This run uses the IHP SG13G2 PDK with a modified .lib file. The gates' delay, capacitance and power values were changed, so the results differ from those of the original IHP SG13G2. The other PDK files (.lef, .gds, wire RC) are unchanged.

===== config.mk =====
export PLATFORM = ihp-sg13g2
export DESIGN_NAME = fir_inverse_deconv
export DESIGN_NICKNAME = d
export VERILOG_FILES = /design/src/rtl/fir_inverse_deconv.sv
export SDC_FILE = /design/constraint.sdc
export NUM_CORES = 1
export LEC_CHECK = 0
export BUFFER_PORTS_ARGS = -buffer_cell sg13g2_buf_2
export CORE_MARGIN = 20
export CORE_UTILIZATION = 30
export DETAILED_ROUTE_END_ITERATION = 10
export LIB_FILES = /design/modified/sg13g2_stdcell_typ_1p20V_25C.lib
export SLEW_MARGIN = 20
export SYNTH_ARGS = -nofsm -noshare
export SYNTH_HDL_FRONTEND = slang
export SYNTH_SLANG_ARGS = --single-unit

===== constraint.sdc =====
create_clock -name clk -period 5.8 [get_ports clk]
set_input_delay 1.16 -clock clk [delete_from_list [all_inputs] [get_ports clk]]
set_output_delay 1.16 -clock clk [all_outputs]
set_load 0.05 [all_outputs]

===== src/rtl/fir_inverse_deconv.sv =====
// Recursive deconvolver that undoes the 4-tap FIR (taps 2,4,6,8).
// Optional macro FIR_INV_SAT_EN: saturate out-of-range results to 0/255.
module fir_inverse_deconv #(
   parameter int unsigned C0_SHIFT = 1,
   parameter logic [7:0]  C1       = 8'd4,
   parameter logic [7:0]  C2       = 8'd6,
   parameter logic [7:0]  C3       = 8'd8
) (
   input  logic        clk,
   input  logic        res,
   input  logic [15:0] y_in,
   input  logic        in_valid,
   output logic        in_ready,
   input  logic        flush,
   output logic [7:0]  x_out,
   output logic        out_valid,
   output logic        err
);

   typedef enum logic [2:0] {
      S_IDLE,
      S_MAC1,
      S_MAC2,
      S_MAC3,
      S_RESOLVE
   } state_t;

   localparam logic [18:0] REM_MASK = 19'((19'd1 << C0_SHIFT) - 19'd1);

   state_t             r_state;
   state_t             w_next;
   logic signed [18:0] r_acc;
   logic [7:0]         r_h1;
   logic [7:0]         r_h2;
   logic [7:0]         r_h3;
   logic [7:0]         w_coef;
   logic [7:0]         w_hist;
   logic [15:0]        w_prod;
   logic signed [18:0] w_q;
   logic               w_rem_nz;
   logic               w_neg;
   logic               w_big;
   logic               w_err;
   logic [7:0]         w_x;

   assign in_ready = (r_state == S_IDLE);

   // State register; flush aborts back to IDLE.
   always_ff @(posedge clk) begin
      if (res || flush) r_state <= S_IDLE;
      else              r_state <= w_next;
   end

   // Next-state sequencing through the three MAC steps.
   always_comb begin
      w_next = r_state;
      unique case (r_state)
         S_IDLE:    if (in_valid) w_next = S_MAC1;
         S_MAC1:    w_next = S_MAC2;
         S_MAC2:    w_next = S_MAC3;
         S_MAC3:    w_next = S_RESOLVE;
         S_RESOLVE: w_next = S_IDLE;
         default:   w_next = S_IDLE;
      endcase
   end

   // Operand select for the single shared multiplier.
   always_comb begin
      w_coef = C1;
      w_hist = r_h1;
      unique case (r_state)
         S_MAC2: begin
            w_coef = C2;
            w_hist = r_h2;
         end
         S_MAC3: begin
            w_coef = C3;
            w_hist = r_h3;
         end
         default: begin
            w_coef = C1;
            w_hist = r_h1;
         end
      endcase
   end

   assign w_prod   = w_coef * w_hist;
   assign w_q      = r_acc >>> C0_SHIFT;
   assign w_rem_nz = |(r_acc & REM_MASK);
   assign w_neg    = w_q[18];
   assign w_big    = !w_neg && (w_q > 19'sd255);
   assign w_err    = w_rem_nz || w_neg || w_big;

`ifdef FIR_INV_SAT_EN
   // Clamp to the 8-bit sample range.
   always_comb begin
      w_x = w_q[7:0];
      if (w_neg)      w_x = 8'd0;
      else if (w_big) w_x = 8'd255;
   end
`else
   // Two's-complement truncation of the quotient.
   always_comb begin
      w_x = w_q[7:0];
   end
`endif

   // Accumulator, history and output registers.
   always_ff @(posedge clk) begin
      if (res) begin
         r_acc     <= '0;
         r_h1      <= '0;
         r_h2      <= '0;
         r_h3      <= '0;
         x_out     <= '0;
         out_valid <= 1'b0;
         err       <= 1'b0;
      end else begin
         out_valid <= 1'b0;
         err       <= 1'b0;
         if (flush) begin
            r_acc <= '0;
            r_h1  <= '0;
            r_h2  <= '0;
            r_h3  <= '0;
         end else begin
            unique case (r_state)
               S_IDLE: begin
                  if (in_valid) r_acc <= $signed({3'b000, y_in});
               end
               S_MAC1, S_MAC2, S_MAC3: begin
                  r_acc <= r_acc - $signed({3'b000, w_prod});
               end
               S_RESOLVE: begin
                  x_out     <= w_x;
                  err       <= w_err;
                  out_valid <= 1'b1;
                  r_h3      <= r_h2;
                  r_h2      <= r_h1;
                  r_h1      <= w_x;
               end
               default: r_acc <= r_acc;
            endcase
         end
      end
   end

endmodule


===== ihp-sg13g2_excerpts/config.mk =====
# From ihp-sg13g2/config.mk (excerpt)
# The design's config.mk overrides what is set with ?=.
export DONT_USE_CELLS += \
sg13g2_lgcp_1 \
sg13g2_sighold \
sg13g2_slgcp_1 \
sg13g2_dfrbp_2
export CORE_MARGIN ?= 17.5
export PLACE_DENSITY ?= 0.65
export MIN_ROUTING_LAYER    ?= Metal2
export MAX_ROUTING_LAYER    ?= Metal5

===== ihp-sg13g2_excerpts/tech.lef =====
# From ihp-sg13g2/lef/sg13g2_tech.lef (excerpt)
LAYER Metal1
  TYPE ROUTING ;
  DIRECTION HORIZONTAL ;
  PITCH 0.42 ;
  WIDTH 0.16 ;
END Metal1
LAYER Metal2
  TYPE ROUTING ;
  DIRECTION VERTICAL ;
  PITCH 0.48 ;
  WIDTH 0.20 ;
END Metal2
LAYER Metal3
  TYPE ROUTING ;
  DIRECTION HORIZONTAL ;
  PITCH 0.42 ;
  WIDTH 0.20 ;
END Metal3
LAYER Metal4
  TYPE ROUTING ;
  DIRECTION VERTICAL ;
  PITCH 0.48 ;
  WIDTH 0.20 ;
END Metal4
LAYER Metal5
  TYPE ROUTING ;
  DIRECTION HORIZONTAL ;
  PITCH 0.42 ;
  WIDTH 0.20 ;
END Metal5
# From ihp-sg13g2/lef/sg13g2_stdcell.lef (excerpt)
SITE CoreSite
  CLASS CORE ;
  SIZE 0.48 BY 3.78 ;
END CoreSite

===== ihp-sg13g2_excerpts/setRC.tcl =====
# From ihp-sg13g2/setRC.tcl (excerpt)
# Resistance in kohm and capacitance in pF, per um of wire. Final timing uses extracted values instead.
set_layer_rc -layer Metal2 -resistance 2.53519E-03 -capacitance 1.69121E-04
set_layer_rc -layer Metal3 -resistance 1.54329E-03 -capacitance 1.82832E-04
set_layer_rc -layer Metal4 -resistance 6.31424E-04 -capacitance 1.66454E-04
set_layer_rc -layer Metal5 -resistance 6.84051E-04 -capacitance 8.57431E-05
set_wire_rc -signal -resistance 2.07259E-03 -capacitance 1.73072E-04
set_wire_rc -clock -resistance 2.48603E-03 -capacitance 1.44812E-04

===== ihp-sg13g2_excerpts/modified/cells.lib =====
/* modified .lib: these are not the original PDK's values */
/* Excerpt of the modified library that the flow read. It holds, for a selection of cell families,
   the type with the most total area after synthesis of run 1. It also covers part of the worst
   setup path after layout of run 1. Delay tables are given for some arcs of that path, cut to the
   rows and columns near its slews and loads. Of an arc's conditions, only those that set its delay
   on the path are kept. Further tables are examples, with their first few index points only. Other
   cells, attributes and tables are omitted. */
/* /design/modified/sg13g2_stdcell_typ_1p20V_25C.lib (modified) */
library (sg13g2_stdcell_typ_1p20V_25C) {
  delay_model : table_lookup;
  capacitive_load_unit (1,pf);
  leakage_power_unit : "1pW";
  time_unit : "1ns";
  voltage_unit : "1V";
  nom_voltage : 1.2;
  power_lut_template (POWER_7x7ds1) {
    variable_1 : input_transition_time;
    variable_2 : total_output_net_capacitance;
  }
  lu_table_template (TIMING_DELAY_7x7ds1) {
    variable_1 : input_net_transition;
    variable_2 : total_output_net_capacitance;
  }
  power_lut_template (passive_POWER_7x1ds1) {
    variable_1 : input_transition_time;
  }
  cell (sg13g2_a21oi_1) {
    area : 9.072;
    cell_leakage_power : 184.308;
    pin (Y) {
      direction : "output";
      function : "!((A1*A2)+B1)";
      timing () {
        related_pin : "A2";
        timing_sense : negative_unate;
        timing_type : combinational;
        cell_fall (TIMING_DELAY_7x7ds1) {
          index_1 ("0.0966, 0.174");
          index_2 ("0.001, 0.0234");
          values ( \
            "0.100085, 0.242305", \
            "0.126209, 0.286934" \
          );
        }
      }
      internal_power () {
        related_pin : "B1";
        rise_power (POWER_7x7ds1) {
          index_1 ("0.0186, 0.0966");
          index_2 ("0.001, 0.0234");
          values ( \
            "0.00246935, 0.00296204", \
            "0.0024039, 0.00268801" \
          );
        }
      }
    }
    pin (A1) {
      direction : "input";
      capacitance : 0.00280295;
    }
    pin (A2) {
      direction : "input";
      capacitance : 0.00283603;
    }
    pin (B1) {
      direction : "input";
      capacitance : 0.00267681;
    }
  }
  cell (sg13g2_a22oi_1) {
    area : 10.8486;
    pin (Y) {
      direction : "output";
      function : "!((A1*A2)+(B1*B2))";
      timing () {
        related_pin : "A1";
        timing_sense : negative_unate;
        timing_type : combinational;
        when : "(A2 * B1)";
        cell_fall (TIMING_DELAY_7x7ds1) {
          index_1 ("0.3294, 0.6408, 1.263");
          index_2 ("0.001, 0.0234");
          values ( \
            "0.172726, 0.384767", \
            "0.228055, 0.508344", \
            "0.301919, 0.68447" \
          );
        }
      }
    }
    pin (A1) {
      direction : "input";
      capacitance : 0.00288636;
    }
    pin (A2) {
      direction : "input";
      capacitance : 0.00287899;
    }
    pin (B1) {
      direction : "input";
      capacitance : 0.00282522;
    }
    pin (B2) {
      direction : "input";
      capacitance : 0.00280431;
    }
  }
  cell (sg13g2_and2_1) {
    area : 9.072;
    cell_leakage_power : 227.056;
    pin (X) {
      direction : "output";
      function : "(A*B)";
      timing () {
        related_pin : "A";
        timing_sense : positive_unate;
        timing_type : combinational;
        cell_rise (TIMING_DELAY_7x7ds1) {
          index_1 ("0.0186, 0.0966, 0.174");
          index_2 ("0.001, 0.0234, 0.039");
          values ( \
            "0.0941424, 0.191816, 0.253875", \
            "0.139852, 0.238908, 0.300858", \
            "0.169848, 0.270077, 0.332348" \
          );
        }
      }
    }
    pin (A) {
      direction : "input";
      capacitance : 0.0029748;
    }
    pin (B) {
      direction : "input";
      capacitance : 0.00296726;
    }
  }
  cell (sg13g2_buf_1) {
    area : 7.2576;
    cell_leakage_power : 109.214;
    pin (X) {
      direction : "output";
      function : "A";
      timing () {
        related_pin : "A";
        timing_sense : positive_unate;
        timing_type : combinational;
        cell_rise (TIMING_DELAY_7x7ds1) {
          index_1 ("0.0966, 0.174, 0.3294, 0.6408");
          index_2 ("0.039, 0.0648");
          values ( \
            "0.244951, 0.336156", \
            "0.272216, 0.363574", \
            "0.312656, 0.403602", \
            "0.370989, 0.461819" \
          );
        }
      }
    }
    pin (A) {
      direction : "input";
      capacitance : 0.00224076;
    }
  }
  cell (sg13g2_dfrbpq_1) {
    area : 48.9888;
    cell_leakage_power : 969.98;
    pin (Q) {
      direction : "output";
      function : "IQ";
      timing () {
        related_pin : "CLK";
        timing_sense : non_unate;
        timing_type : rising_edge;
        cell_fall (TIMING_DELAY_7x7ds1) {
          index_1 ("0.0186, 0.0966");
          index_2 ("0.001, 0.0234, 0.039");
          values ( \
            "0.132685, 0.179841, 0.209609", \
            "0.165029, 0.212294, 0.242179" \
          );
        }
      }
    }
    pin (CLK) {
      direction : "input";
      capacitance : 0.0034621;
      internal_power () {
        rise_power (passive_POWER_7x1ds1) {
          index_1 ("0.0186, 0.0966");
          values ( \
            "0.0122619, 0.0118332" \
          );
        }
      }
    }
    pin (D) {
      direction : "input";
      capacitance : 0.00177452;
    }
    pin (RESET_B) {
      direction : "input";
      capacitance : 0.00635832;
    }
    ff (IQ,IQN) {
      clear : "RESET_B'";
      clocked_on : "CLK";
      next_state : "D";
    }
  }
  cell (sg13g2_inv_1) {
    area : 5.4432;
    cell_leakage_power : 64.8933;
    pin (Y) {
      direction : "output";
      function : "!(A)";
      timing () {
        related_pin : "A";
        timing_sense : negative_unate;
        timing_type : combinational;
        cell_rise (TIMING_DELAY_7x7ds1) {
          index_1 ("0.0186, 0.0966, 0.174");
          index_2 ("0.001, 0.0234, 0.039");
          values ( \
            "0.0183026, 0.0755582, 0.114042", \
            "0.0354517, 0.113367, 0.153384", \
            "0.0440188, 0.143317, 0.188001" \
          );
        }
      }
    }
    pin (A) {
      direction : "input";
      capacitance : 0.00349829;
    }
  }
  cell (sg13g2_mux2_1) {
    area : 18.144;
    cell_leakage_power : 507.458;
    pin (X) {
      direction : "output";
      function : "(!S*A0)+(S*A1)";
      timing () {
        related_pin : "A0";
        timing_sense : positive_unate;
        timing_type : combinational;
        cell_rise (TIMING_DELAY_7x7ds1) {
          index_1 ("0.0186, 0.0966, 0.174");
          index_2 ("0.001, 0.0234, 0.039");
          values ( \
            "0.0917597, 0.173782, 0.225339", \
            "0.133007, 0.215416, 0.267085", \
            "0.161076, 0.244522, 0.296357" \
          );
        }
      }
    }
    pin (A0) {
      direction : "input";
      capacitance : 0.00264152;
    }
    pin (A1) {
      direction : "input";
      capacitance : 0.00274038;
    }
    pin (S) {
      direction : "input";
      capacitance : 0.00479779;
    }
  }
  cell (sg13g2_nand2_1) {
    area : 7.2576;
    cell_leakage_power : 93.4324;
    pin (Y) {
      direction : "output";
      function : "!(A*B)";
      internal_power () {
        related_pin : "B";
        rise_power (POWER_7x7ds1) {
          index_1 ("0.0186, 0.0966, 0.174");
          index_2 ("0.001, 0.0234, 0.039");
          values ( \
            "0.00199488, 0.00214576, 0.00212052", \
            "0.00183887, 0.00200654, 0.00201186", \
            "0.00195784, 0.00194348, 0.00198143" \
          );
        }
      }
    }
    pin (A) {
      direction : "input";
      capacitance : 0.0031168;
    }
    pin (B) {
      direction : "input";
      capacitance : 0.00321637;
    }
  }
  cell (sg13g2_nand2_2) {
    area : 10.8864;
    pin (Y) {
      direction : "output";
      function : "!(A*B)";
      timing () {
        related_pin : "B";
        timing_sense : negative_unate;
        timing_type : combinational;
        cell_fall (TIMING_DELAY_7x7ds1) {
          index_1 ("0.174, 0.3294");
          index_2 ("0.001, 0.0468, 0.078");
          values ( \
            "0.108211, 0.308606, 0.416093", \
            "0.13378, 0.387857, 0.508246" \
          );
        }
      }
    }
    pin (A) {
      direction : "input";
      capacitance : 0.00603895;
    }
    pin (B) {
      direction : "input";
      capacitance : 0.00617018;
    }
  }
  cell (sg13g2_nor2_1) {
    area : 7.2576;
    cell_leakage_power : 156.725;
    pin (Y) {
      direction : "output";
      function : "!(A+B)";
    }
    pin (A) {
      direction : "input";
      capacitance : 0.00282783;
    }
    pin (B) {
      direction : "input";
      capacitance : 0.00271473;
    }
  }
  cell (sg13g2_nor2b_2) {
    area : 12.7008;
    pin (Y) {
      direction : "output";
      function : "!(A+!B_N)";
      timing () {
        related_pin : "A";
        timing_sense : negative_unate;
        timing_type : combinational;
        cell_rise (TIMING_DELAY_7x7ds1) {
          index_1 ("0.0966, 0.174");
          index_2 ("0.001, 0.0468");
          values ( \
            "0.0502792, 0.198198", \
            "0.0604691, 0.231106" \
          );
        }
      }
    }
    pin (A) {
      direction : "input";
      capacitance : 0.00527463;
    }
    pin (B_N) {
      direction : "input";
      capacitance : 0.00249284;
    }
  }
  cell (sg13g2_o21ai_1) {
    area : 9.072;
    cell_leakage_power : 154.501;
    pin (Y) {
      direction : "output";
      function : "!((A1+A2)*B1)";
      timing () {
        related_pin : "A1";
        timing_sense : negative_unate;
        timing_type : combinational;
        cell_rise (TIMING_DELAY_7x7ds1) {
          index_1 ("0.174, 0.3294");
          index_2 ("0.001, 0.0234");
          values ( \
            "0.111606, 0.27809", \
            "0.137376, 0.327831" \
          );
        }
      }
    }
    pin (A1) {
      direction : "input";
      capacitance : 0.00472017;
    }
    pin (A2) {
      direction : "input";
      capacitance : 0.00467684;
    }
    pin (B1) {
      direction : "input";
      capacitance : 0.00449348;
    }
  }
  cell (sg13g2_or2_1) {
    area : 9.072;
    cell_leakage_power : 202.215;
    pin (X) {
      direction : "output";
      function : "(A+B)";
      timing () {
        related_pin : "A";
        timing_sense : positive_unate;
        timing_type : combinational;
        cell_rise (TIMING_DELAY_7x7ds1) {
          index_1 ("0.0186, 0.0966, 0.174");
          index_2 ("0.001, 0.0234, 0.039");
          values ( \
            "0.0586214, 0.127235, 0.172405", \
            "0.0972716, 0.166429, 0.211655", \
            "0.122197, 0.192259, 0.237441" \
          );
        }
      }
    }
    pin (A) {
      direction : "input";
      capacitance : 0.002765;
    }
    pin (B) {
      direction : "input";
      capacitance : 0.00257277;
    }
  }
  cell (sg13g2_tiehi) {
    area : 7.2576;
    cell_leakage_power : 59.2274;
    pin (L_HI) {
      direction : "output";
      function : "1";
    }
  }
  cell (sg13g2_xnor2_1) {
    area : 14.5152;
    cell_leakage_power : 237.616;
    pin (Y) {
      direction : "output";
      function : "!(A^B)";
      timing () {
        related_pin : "A";
        timing_sense : non_unate;
        timing_type : combinational;
        cell_rise (TIMING_DELAY_7x7ds1) {
          index_1 ("0.0186, 0.0966, 0.174");
          index_2 ("0.001, 0.0234");
          values ( \
            "0.0484125, 0.165909", \
            "0.0729246, 0.194539", \
            "0.088152, 0.219267" \
          );
        }
      }
    }
    pin (A) {
      direction : "input";
      capacitance : 0.0062964;
    }
    pin (B) {
      direction : "input";
      capacitance : 0.00569891;
    }
  }
}

Results with the modified .lib:
# Use of the excerpt's cells after synthesis of run 1

Cells by type:

| cell                          | count | area (um^2) |
|---|---|---|
| dfrbpq_1                      | 56    | 2743.4 |
| nand2_1                       | 104   | 754.8 |
| a21oi_1                       | 68    | 616.9 |
| o21ai_1                       | 31    | 281.2 |
| nor2_1                        | 36    | 261.3 |
| mux2_1                        | 13    | 235.9 |
| buf_1                         | 26    | 188.7 |
| a22oi_1                       | 17    | 184.4 |
| and2_1                        | 19    | 172.4 |
| xnor2_1                       | 10    | 145.2 |
| inv_1                         | 21    | 114.3 |
| or2_1                         | 11    | 99.8 |
| nand2_2                       | 2     | 21.8 |
| nor2b_2                       | 1     | 12.7 |
| tiehi                         | 1     | 7.3 |
| types not in the excerpt (20) | 139   | 1660.2 |
| all cells                     | 555   | 7500.1 |

# Slew, load and delay along the final worst setup path of run 1

With extracted wires. A load is pins plus wire; the timer also models wire resistance, so a delay can differ from the table's value at that load.

Path type: register -> register
Launch clock arrival: 0.2350 ns

Arc by arc:

| cell     | arc      | edges        | wire delay to the input (ns) | input slew (ns) | load (pF) | cell delay (ns) |
|---|---|---|---|---|---|---|
| dfrbpq_1 | CLK -> Q | rise -> fall | 0.0000                       | 0.0426          | 0.0081    | 0.1576 |
| buf_1    | A -> X   | fall -> fall | 0.0001                       | 0.0291          | 0.0405    | 0.1910 |
| nor2b_2  | A -> Y   | fall -> rise | 0.0006                       | 0.1653          | 0.0440    | 0.2164 |
| buf_1    | A -> X   | rise -> rise | 0.0009                       | 0.2107          | 0.0398    | 0.2844 |
| nand2_2  | B -> Y   | rise -> fall | 0.0003                       | 0.2135          | 0.0409    | 0.3005 |
| o21ai_1  | A1 -> Y  | fall -> rise | 0.0006                       | 0.2452          | 0.0160    | 0.2420 |
| nand3b_1 | B -> Y   | rise -> fall | 0.0001                       | 0.1993          | 0.0124    | 0.2830 |
| nand3_1  | B -> Y   | fall -> rise | 0.0001                       | 0.2162          | 0.0119    | 0.1998 |
| nand2b_1 | B -> Y   | rise -> fall | 0.0001                       | 0.1499          | 0.0125    | 0.2016 |
| nand2_1  | B -> Y   | fall -> rise | 0.0001                       | 0.1473          | 0.0050    | 0.1194 |
| nand3b_1 | C -> Y   | rise -> fall | 0.0000                       | 0.0862          | 0.0241    | 0.3475 |
| a221oi_1 | A2 -> Y  | fall -> rise | 0.0004                       | 0.3333          | 0.0405    | 0.7846 |
| a22oi_1  | A1 -> Y  | rise -> fall | 0.0007                       | 0.7678          | 0.0094    | 0.3562 |
| a22oi_1  | B1 -> Y  | fall -> rise | 0.0001                       | 0.2623          | 0.0037    | 0.2006 |
| a21oi_1  | A2 -> Y  | rise -> fall | 0.0000                       | 0.1521          | 0.0050    | 0.1467 |

Arrival: 4.2704 ns
Required time: 5.9237 ns
Setup slack: 1.6533 ns

Results with the modified .lib:
==> impl_metrics.ini, run 1 <==
[status]
outcome = finished, final reports clean

[final_layout]
finish.utilization_pct = 33.39
n_antenna_cell = 0
seq_area_um2 = 2743
fillCellCount = 1668
multiInputGateArea_um2 = 4126
nets = 666
area_delta_synth_final_pct = 8.950
drive_gt1_share_pct = 7.143

[global_routing]
antenna_found_initial = 0
grt_overflow = 0
first_global_vias = 3913
grt_max_degree = 9
grt_use_total_pct = 4.985
grt_first_pass_wirelength_um = 23260

[critical_path]
critPathSlowestCell = a221oi_1
rr_endpoint = r_acc[14]$_SDFFE_PP0P_
required_ps = 5920
cp_cell_sequence = buf_1, nor2b_2, buf_1, nand2_2, o21ai_1, nand3b_1, nand3_1, nand2b_1, nand2_1, nand3b_1, a221oi_1, a22oi_1, a22oi_1, a21oi_1
slowest_delay_ps = 780
rr_worst_depth = 14
ff2ff_setup_slack_ps = 1650
path_class = reg2reg
start_kind = register
arrival_ps = 4270
reg2reg_from = r_state[2]$_SDFFE_PP0P_
crit_path_end_kind = register
path_max_fanout = 8

[clocking]
cts_sinks = 56
cts_made_buffers = 9
postCtsSetupRepairBufs = 0
clk_pin_slew_ps = 40
ctsHoldBuffers = 0
root_buffer = buf_8
insertion_delay_ps = 240
htree_levels = 3
cts-resized-gates = 0
cts.path.max_buffers = 2
cts_tree = done

[timing]
finalSetupTns_ps = 0
fin_crit_sh_pct = 71.50
fin_ws_ps = 1653
max-slew-margin-rel_pct = 69.38
max_freq_mhz = 241.2
setup_viol = 0
hold_viol = 0
fin_hold_ws_ps = 318.2
tightest_slew_ps = 767.8
drv_fanout = 0
skew_ps = 7.188
fin_crit_ps = 4147
rsz0062_at_grt = no
drv_slew = 0

[floorplanning]
core-area_um2 = 24470
dieArea_um2 = 39250
start_util_pct = 30.65
die_x_um = 198.1
dieHeight_um = 198.1
tap_cells = 0
io_pins = 31
rows = 41

[detailed_routing]
drc = 0
num_vias = 3878
detail_route.vias_per_cell = 6.022
wl_um = 14380
drt-pass1-iter-count = 5
drtAntennaViolNets = 0
drtIter0Drc = 225
wl_per_cell_um = 22.33

[yosys]
seq_area_frac_synth_pct = 36.58
synth_area_leaders = dfrbpq_1 37%, nand2_1 10%, a21oi_1 8.2%
yosysWarnings = 1
synth_commonest_cells = 104 x nand2_1, 68 x a21oi_1, 56 x dfrbpq_1, 36 x nor2_1, 31 x o21ai_1
ys_ff_latch = 56
syn_area_per_cell_um2 = 13.51
syn_area_um2 = 7501
synthFlopType = dfrbpq_1
synth.distinct_cells = 35
yosysMostFrequentCell = nand2_1
synth_top_area_share_pct = 36.58
synth_cells = 555
synth_area_leader_cell = dfrbpq_1

[placed_design]
port_buffers = 30
gp_congestion = 0.4777
dp_slack_ps = 1688
hpwl_um = 11510

[worst_hold_path]
whs_endpoint = x_out[4]$_SDFFE_PP0P_
hp-class = reg2reg
worstHoldStart = x_out[4]$_SDFFE_PP0P_
hold_path_depth = 2

[power]
p_total_uw = 844.0
vdd_drop_max_mv = 1.686
power_density_nw_per_um2 = 103.3
p_leak_uw = 1.100

[flow_run]
cap_violations = 0
-- through the flow --
stage               cells  cell area [µm²]
floorplan             610             7900
global placement      635             7960
detailed placement    635             7960
CTS                   644             8172
global route          644             8172
finish                644             8172
-- registers in the layout, summed over array words and instances (netlist names) --
signal	count
r_h3	8
r_h2	8
x_out	8
r_h1	8
r_acc	19
r_state	3
out_valid	1
err	1
-- cell usage in the layout (no fill, tap or decap), types with 3 or more instances in the layout --
cell type  Yosys  layout
and3_1         3       3
nor2_1        36      36
a221oi_1      15      15
nand2_1      104     104
nand2b_1      17      17
and2_1        19      19
xnor2_1       10      10
buf_8          7       9
or3_1          3       3
a21o_1         9       9
a22oi_1       17      17
tiehi          1      56
or2_1         11      11
nand3b_1       6       6
or4_1          5       5
buf_2          6      30
a21oi_1       68      68
mux2_1        13      13
buf_1         26      41
nor2b_1        8       8
inv_1         21      21
nor4_1         9       9
nor3_1        12      12
dfrbpq_1      56      56
nand3_1       18      18
nand4_1        6       6
o21ai_1       31      31
-- layout make-up --
class                           instances  share of cell area [%]
Multi-Input combinational cell        431                   50.49
Sequential cell                        56                   33.57
Timing Repair Buffer                   71                   6.972
Tie cell                               56                   4.973
Clock buffer                            9                   2.598
Inverter                               21                   1.399
-- power breakdown --
part | internal [µW] | switching (µW)
clock network | 87.9 | 104
logic | 22.2 | 40.1
registers | 585 | 3.74
-- per-layer routing --
metal	global-route usage [%]	wire length, µm	up-vias
Metal3	8.595	6615	84
Metal5	0	72	-
Metal1	-	-	2072
Metal4	0.04563	348	5
Metal2	11.62	7346	1717
-- worst max-delay path, delay by kind of cell, from the launching register on --
family / cells / cell delay (ps)
compound gates: 5 / 1730
buf+inv: 2 / 470
flops: 1 / 160
simple gates: 7 / 1670
-- how the worst max path moves through the flow --
stage / cells past startpoint / endpoint / start / slack, ps
floorplan: 16 / r_acc[12]$_SDFFE_PP0P_ / r_state[1]$_SDFFE_PP0P_ / 2930
CTS: 14 / r_acc[14]$_SDFFE_PP0P_ / r_state[2]$_SDFFE_PP0P_ / 1660
global placement: 14 / r_acc[14]$_SDFFE_PP0P_ / r_state[2]$_SDFFE_PP0P_ / 1770
global route: 14 / r_acc[14]$_SDFFE_PP0P_ / r_state[2]$_SDFFE_PP0P_ / 1100
finish: 14 / r_acc[14]$_SDFFE_PP0P_ / r_state[2]$_SDFFE_PP0P_ / 1650
detailed placement: 14 / r_acc[14]$_SDFFE_PP0P_ / r_state[2]$_SDFFE_PP0P_ / 1690
-- cells by family (layout without fill, tap and decap cells) --
group	after synthesis	after routing	share of synthesized area (%)
AO/OA/AOI/OAI	140	140	18.86
XOR/XNOR	12	12	2.322
buffers and inverters	67	101	8.322
flip-flops	56	56	36.58
multiplexers	13	13	3.145
other	1	56	0.09677
AND/OR/NAND/NOR	266	266	30.68
(Power assumes the default switching activity.)
==> run 2, diff against run 1 <==
- ABC_AREA: unset -> 1
- clock period: 5.8 -> 3.5 ns (I/O delays scaled with it)
Results with the modified .lib:
==> run 2 against run 1 <==
Against the previous run: register-to-register slack lost 780 ps; setup slack lost 780 ps; cell area shrank 4.6%; first-iteration DRC count shrank 62%; routed wire length shrank 14%; flip-flop and latch count is the same; clock-buffer cell count is the same; maximum frequency grew 58%; die area shrank 6.1%; hold slack lost 95 ps; global-route usage shrank 0.30 points.
==> impl_metrics.ini, run 2 <==
[final_layout]
drive_gt1_share_pct = 14.76
finish.utilization_pct = 34.88
nets = 652
area_delta_synth_final_pct = 12.60
final_cell_mix = 157 x nor2_1, 81 x inv_1, 59 x nor3_1
final_common_cell = nor2_1
seq_area_um2 = 2743
fillCellCount = 1508
regMostFlops = r_acc
largest_reg_flops = 19
n_antenna_cell = 0
multiInputGateArea_um2 = 3520

[yosys]
synthFlopType = dfrbpq_1
ys_ff_latch = 56
synth_area_leader_cell = dfrbpq_1
synth.distinct_cells = 30
yosysWarnings = 1
synth_area_leaders = dfrbpq_1 40%, nor2_1 16%, nor3_1 7.7%
syn_area_per_cell_um2 = 13.04
synth_cells = 531
seq_area_frac_synth_pct = 39.61
yosysMostFrequentCell = nor2_1
syn_area_um2 = 6926
synth_top_area_share_pct = 39.61
synth_commonest_cells = 157 x nor2_1, 81 x inv_1, 59 x nor3_1, 56 x dfrbpq_1, 30 x nor2b_1

[clocking]
cts-resized-gates = 0
cts.path.max_buffers = 2
root_buffer = buf_8
cts_made_buffers = 9
cts_tree = done
cts_sinks = 56
htree_levels = 3
clk_pin_slew_ps = 40
postCtsSetupRepairBufs = 0
ctsHoldBuffers = 0
insertion_delay_ps = 240

[critical_path]
crit_path_frequent_cell = nor2_2
arrival_ps = 2770
worst-path-buf-inv = 5
path_class = reg2reg
path_max_fanout = 8
slowest_delay_ps = 190
path_delay_family = simple AND/OR/NAND/NOR gates
ff2ff_setup_slack_ps = 870
crit_path_end_kind = register
rr_endpoint = r_acc[16]$_SDFFE_PP0P_
reg2reg_from = r_state[2]$_SDFFE_PP0P_
rr_worst_depth = 25
start_kind = register
required_ps = 3640
critPathSlowestCell = a21oi_2

[timing]
fin_crit_ps = 2631
drv_slew = 0
drv_fanout = 0
max_freq_mhz = 380.1
tightest_slew_ps = 557.7
max-slew-margin-rel_pct = 77.76
skew_ps = 5.590
finalSetupTns_ps = 0
setup_viol = 0
rsz0062_at_grt = no
hold_viol = 0
fin_crit_sh_pct = 75.17

[detailed_routing]
drtAntennaViolNets = 0
drc = 0
drt-pass1-iter-count = 4
wl_um = 12360
num_vias = 3284
detail_route.vias_per_cell = 5.213
wl_per_cell_um = 19.62
drtIter0Drc = 85

[global_routing]
first_global_vias = 3387
antenna_found_initial = 0
grt_first_pass_wirelength_um = 20090
grt_max_degree = 9
grt_use_total_pct = 4.684
grt_overflow = 0

[worst_hold_path]
worstHoldStart = r_state[0]$_SDFFE_PP0P_
hp-class = reg2reg
whs_endpoint = r_state[0]$_SDFFE_PP0P_
hold_path_depth = 1

[flow_run]
cap_violations = 0

[floorplanning]
core-area_um2 = 22360
io_pins = 31
rows = 39
dieHeight_um = 191.9
tap_cells = 0
start_util_pct = 30.97
dieArea_um2 = 36840
die_x_um = 191.9

[status]
outcome = finished, final reports clean

[placed_design]
port_buffers = 30
hpwl_um = 10070
gp_congestion = 0.4892

[power]
power_density_nw_per_um2 = 181.6
vdd_drop_max_mv = 1.564
p_leak_uw = 1.002
-- run 2: changes by cell type after synthesis, sizes merged, moves of 16 or more --
| cell | previous run | this run |
|---|---|---|
| a21oi | 68 | 14 |
| and2 | 19 | 3 |
| buf | 46 | 18 |
| inv | 21 | 85 |
| nand2 | 106 | 4 |
| nand2b | 19 | 1 |
| nand3 | 18 | 0 |
| nor2 | 37 | 176 |
| nor2b | 9 | 41 |
| nor3 | 12 | 72 |
| o21ai | 31 | 4 |
| xnor2 | 10 | 26 |
-- run 2: area by class of cell --
type,count,area share [%]
clock buffer,9,2.722
inverter,85,6.119
multi-input combinational,371,45.14
sequential,56,35.18
tie,56,5.212
timing repair buffer,53,5.631
-- run 2: stage by stage --
step	worst slack [ps]	hold WS [ps]	area, µm²	instances	total power, µW
after floorplan	1254	255.5	7325	586	1084
after global placement	901.9	212.1	7586	621	1111
after detailed placement	881.2	213.7	7586	621	1112
after CTS	868.6	224.3	7798	630	1427
after global routing	569.7	232.2	7798	630	1462
final	868.9	222.7	7798	630	1416
-- run 2: worst max-delay path by stage --
| stage | startpoint | cells past startpoint | endpoint | slack, ps |
|---|---|---|---|---|
| floorplan | r_state[2]$_SDFFE_PP0P_ | 26 | r_acc[15]$_SDFFE_PP0P_ | 1250 |
| global placement | r_state[0]$_SDFFE_PP0P_ | 25 | r_acc[15]$_SDFFE_PP0P_ | 900 |
| detailed placement | r_state[2]$_SDFFE_PP0P_ | 26 | r_acc[15]$_SDFFE_PP0P_ | 880 |
| CTS | r_state[2]$_SDFFE_PP0P_ | 26 | r_acc[15]$_SDFFE_PP0P_ | 870 |
| global route | r_state[2]$_SDFFE_PP0P_ | 28 | r_acc[13]$_SDFFE_PP0P_ | 570 |
| finish | r_state[2]$_SDFFE_PP0P_ | 25 | r_acc[16]$_SDFFE_PP0P_ | 870 |
-- run 2: where the power goes --
part | total [µW] | internal, µW | switching (µW)
sequential | 979 | 971 | 7.67
clock | 316 | 146 | 170
combinational | 121 | 51.3 | 69.3
total | 1420 | 1170 | 247
-- run 2: kinds of logic after synthesis --
logic type,synth area share (%)
and+or+nand+nor,38.78
buffers and inverters,9.458
other,0.1048
DFF,39.61
AOI/OAI and AO/OA,5.967
xor gates and xnor gates,6.078
-- run 2: per-layer routing --
| metal | vias to the layer above | track usage, % | wire (µm) |
|---|---|---|---|
| Metal1 | 1837 | - | - |
| Metal5 | - | 0 | 0 |
| Metal3 | 29 | 7.740 | 5429 |
| Metal2 | 1418 | 11.39 | 6826 |
| Metal4 | 0 | 0 | 106 |
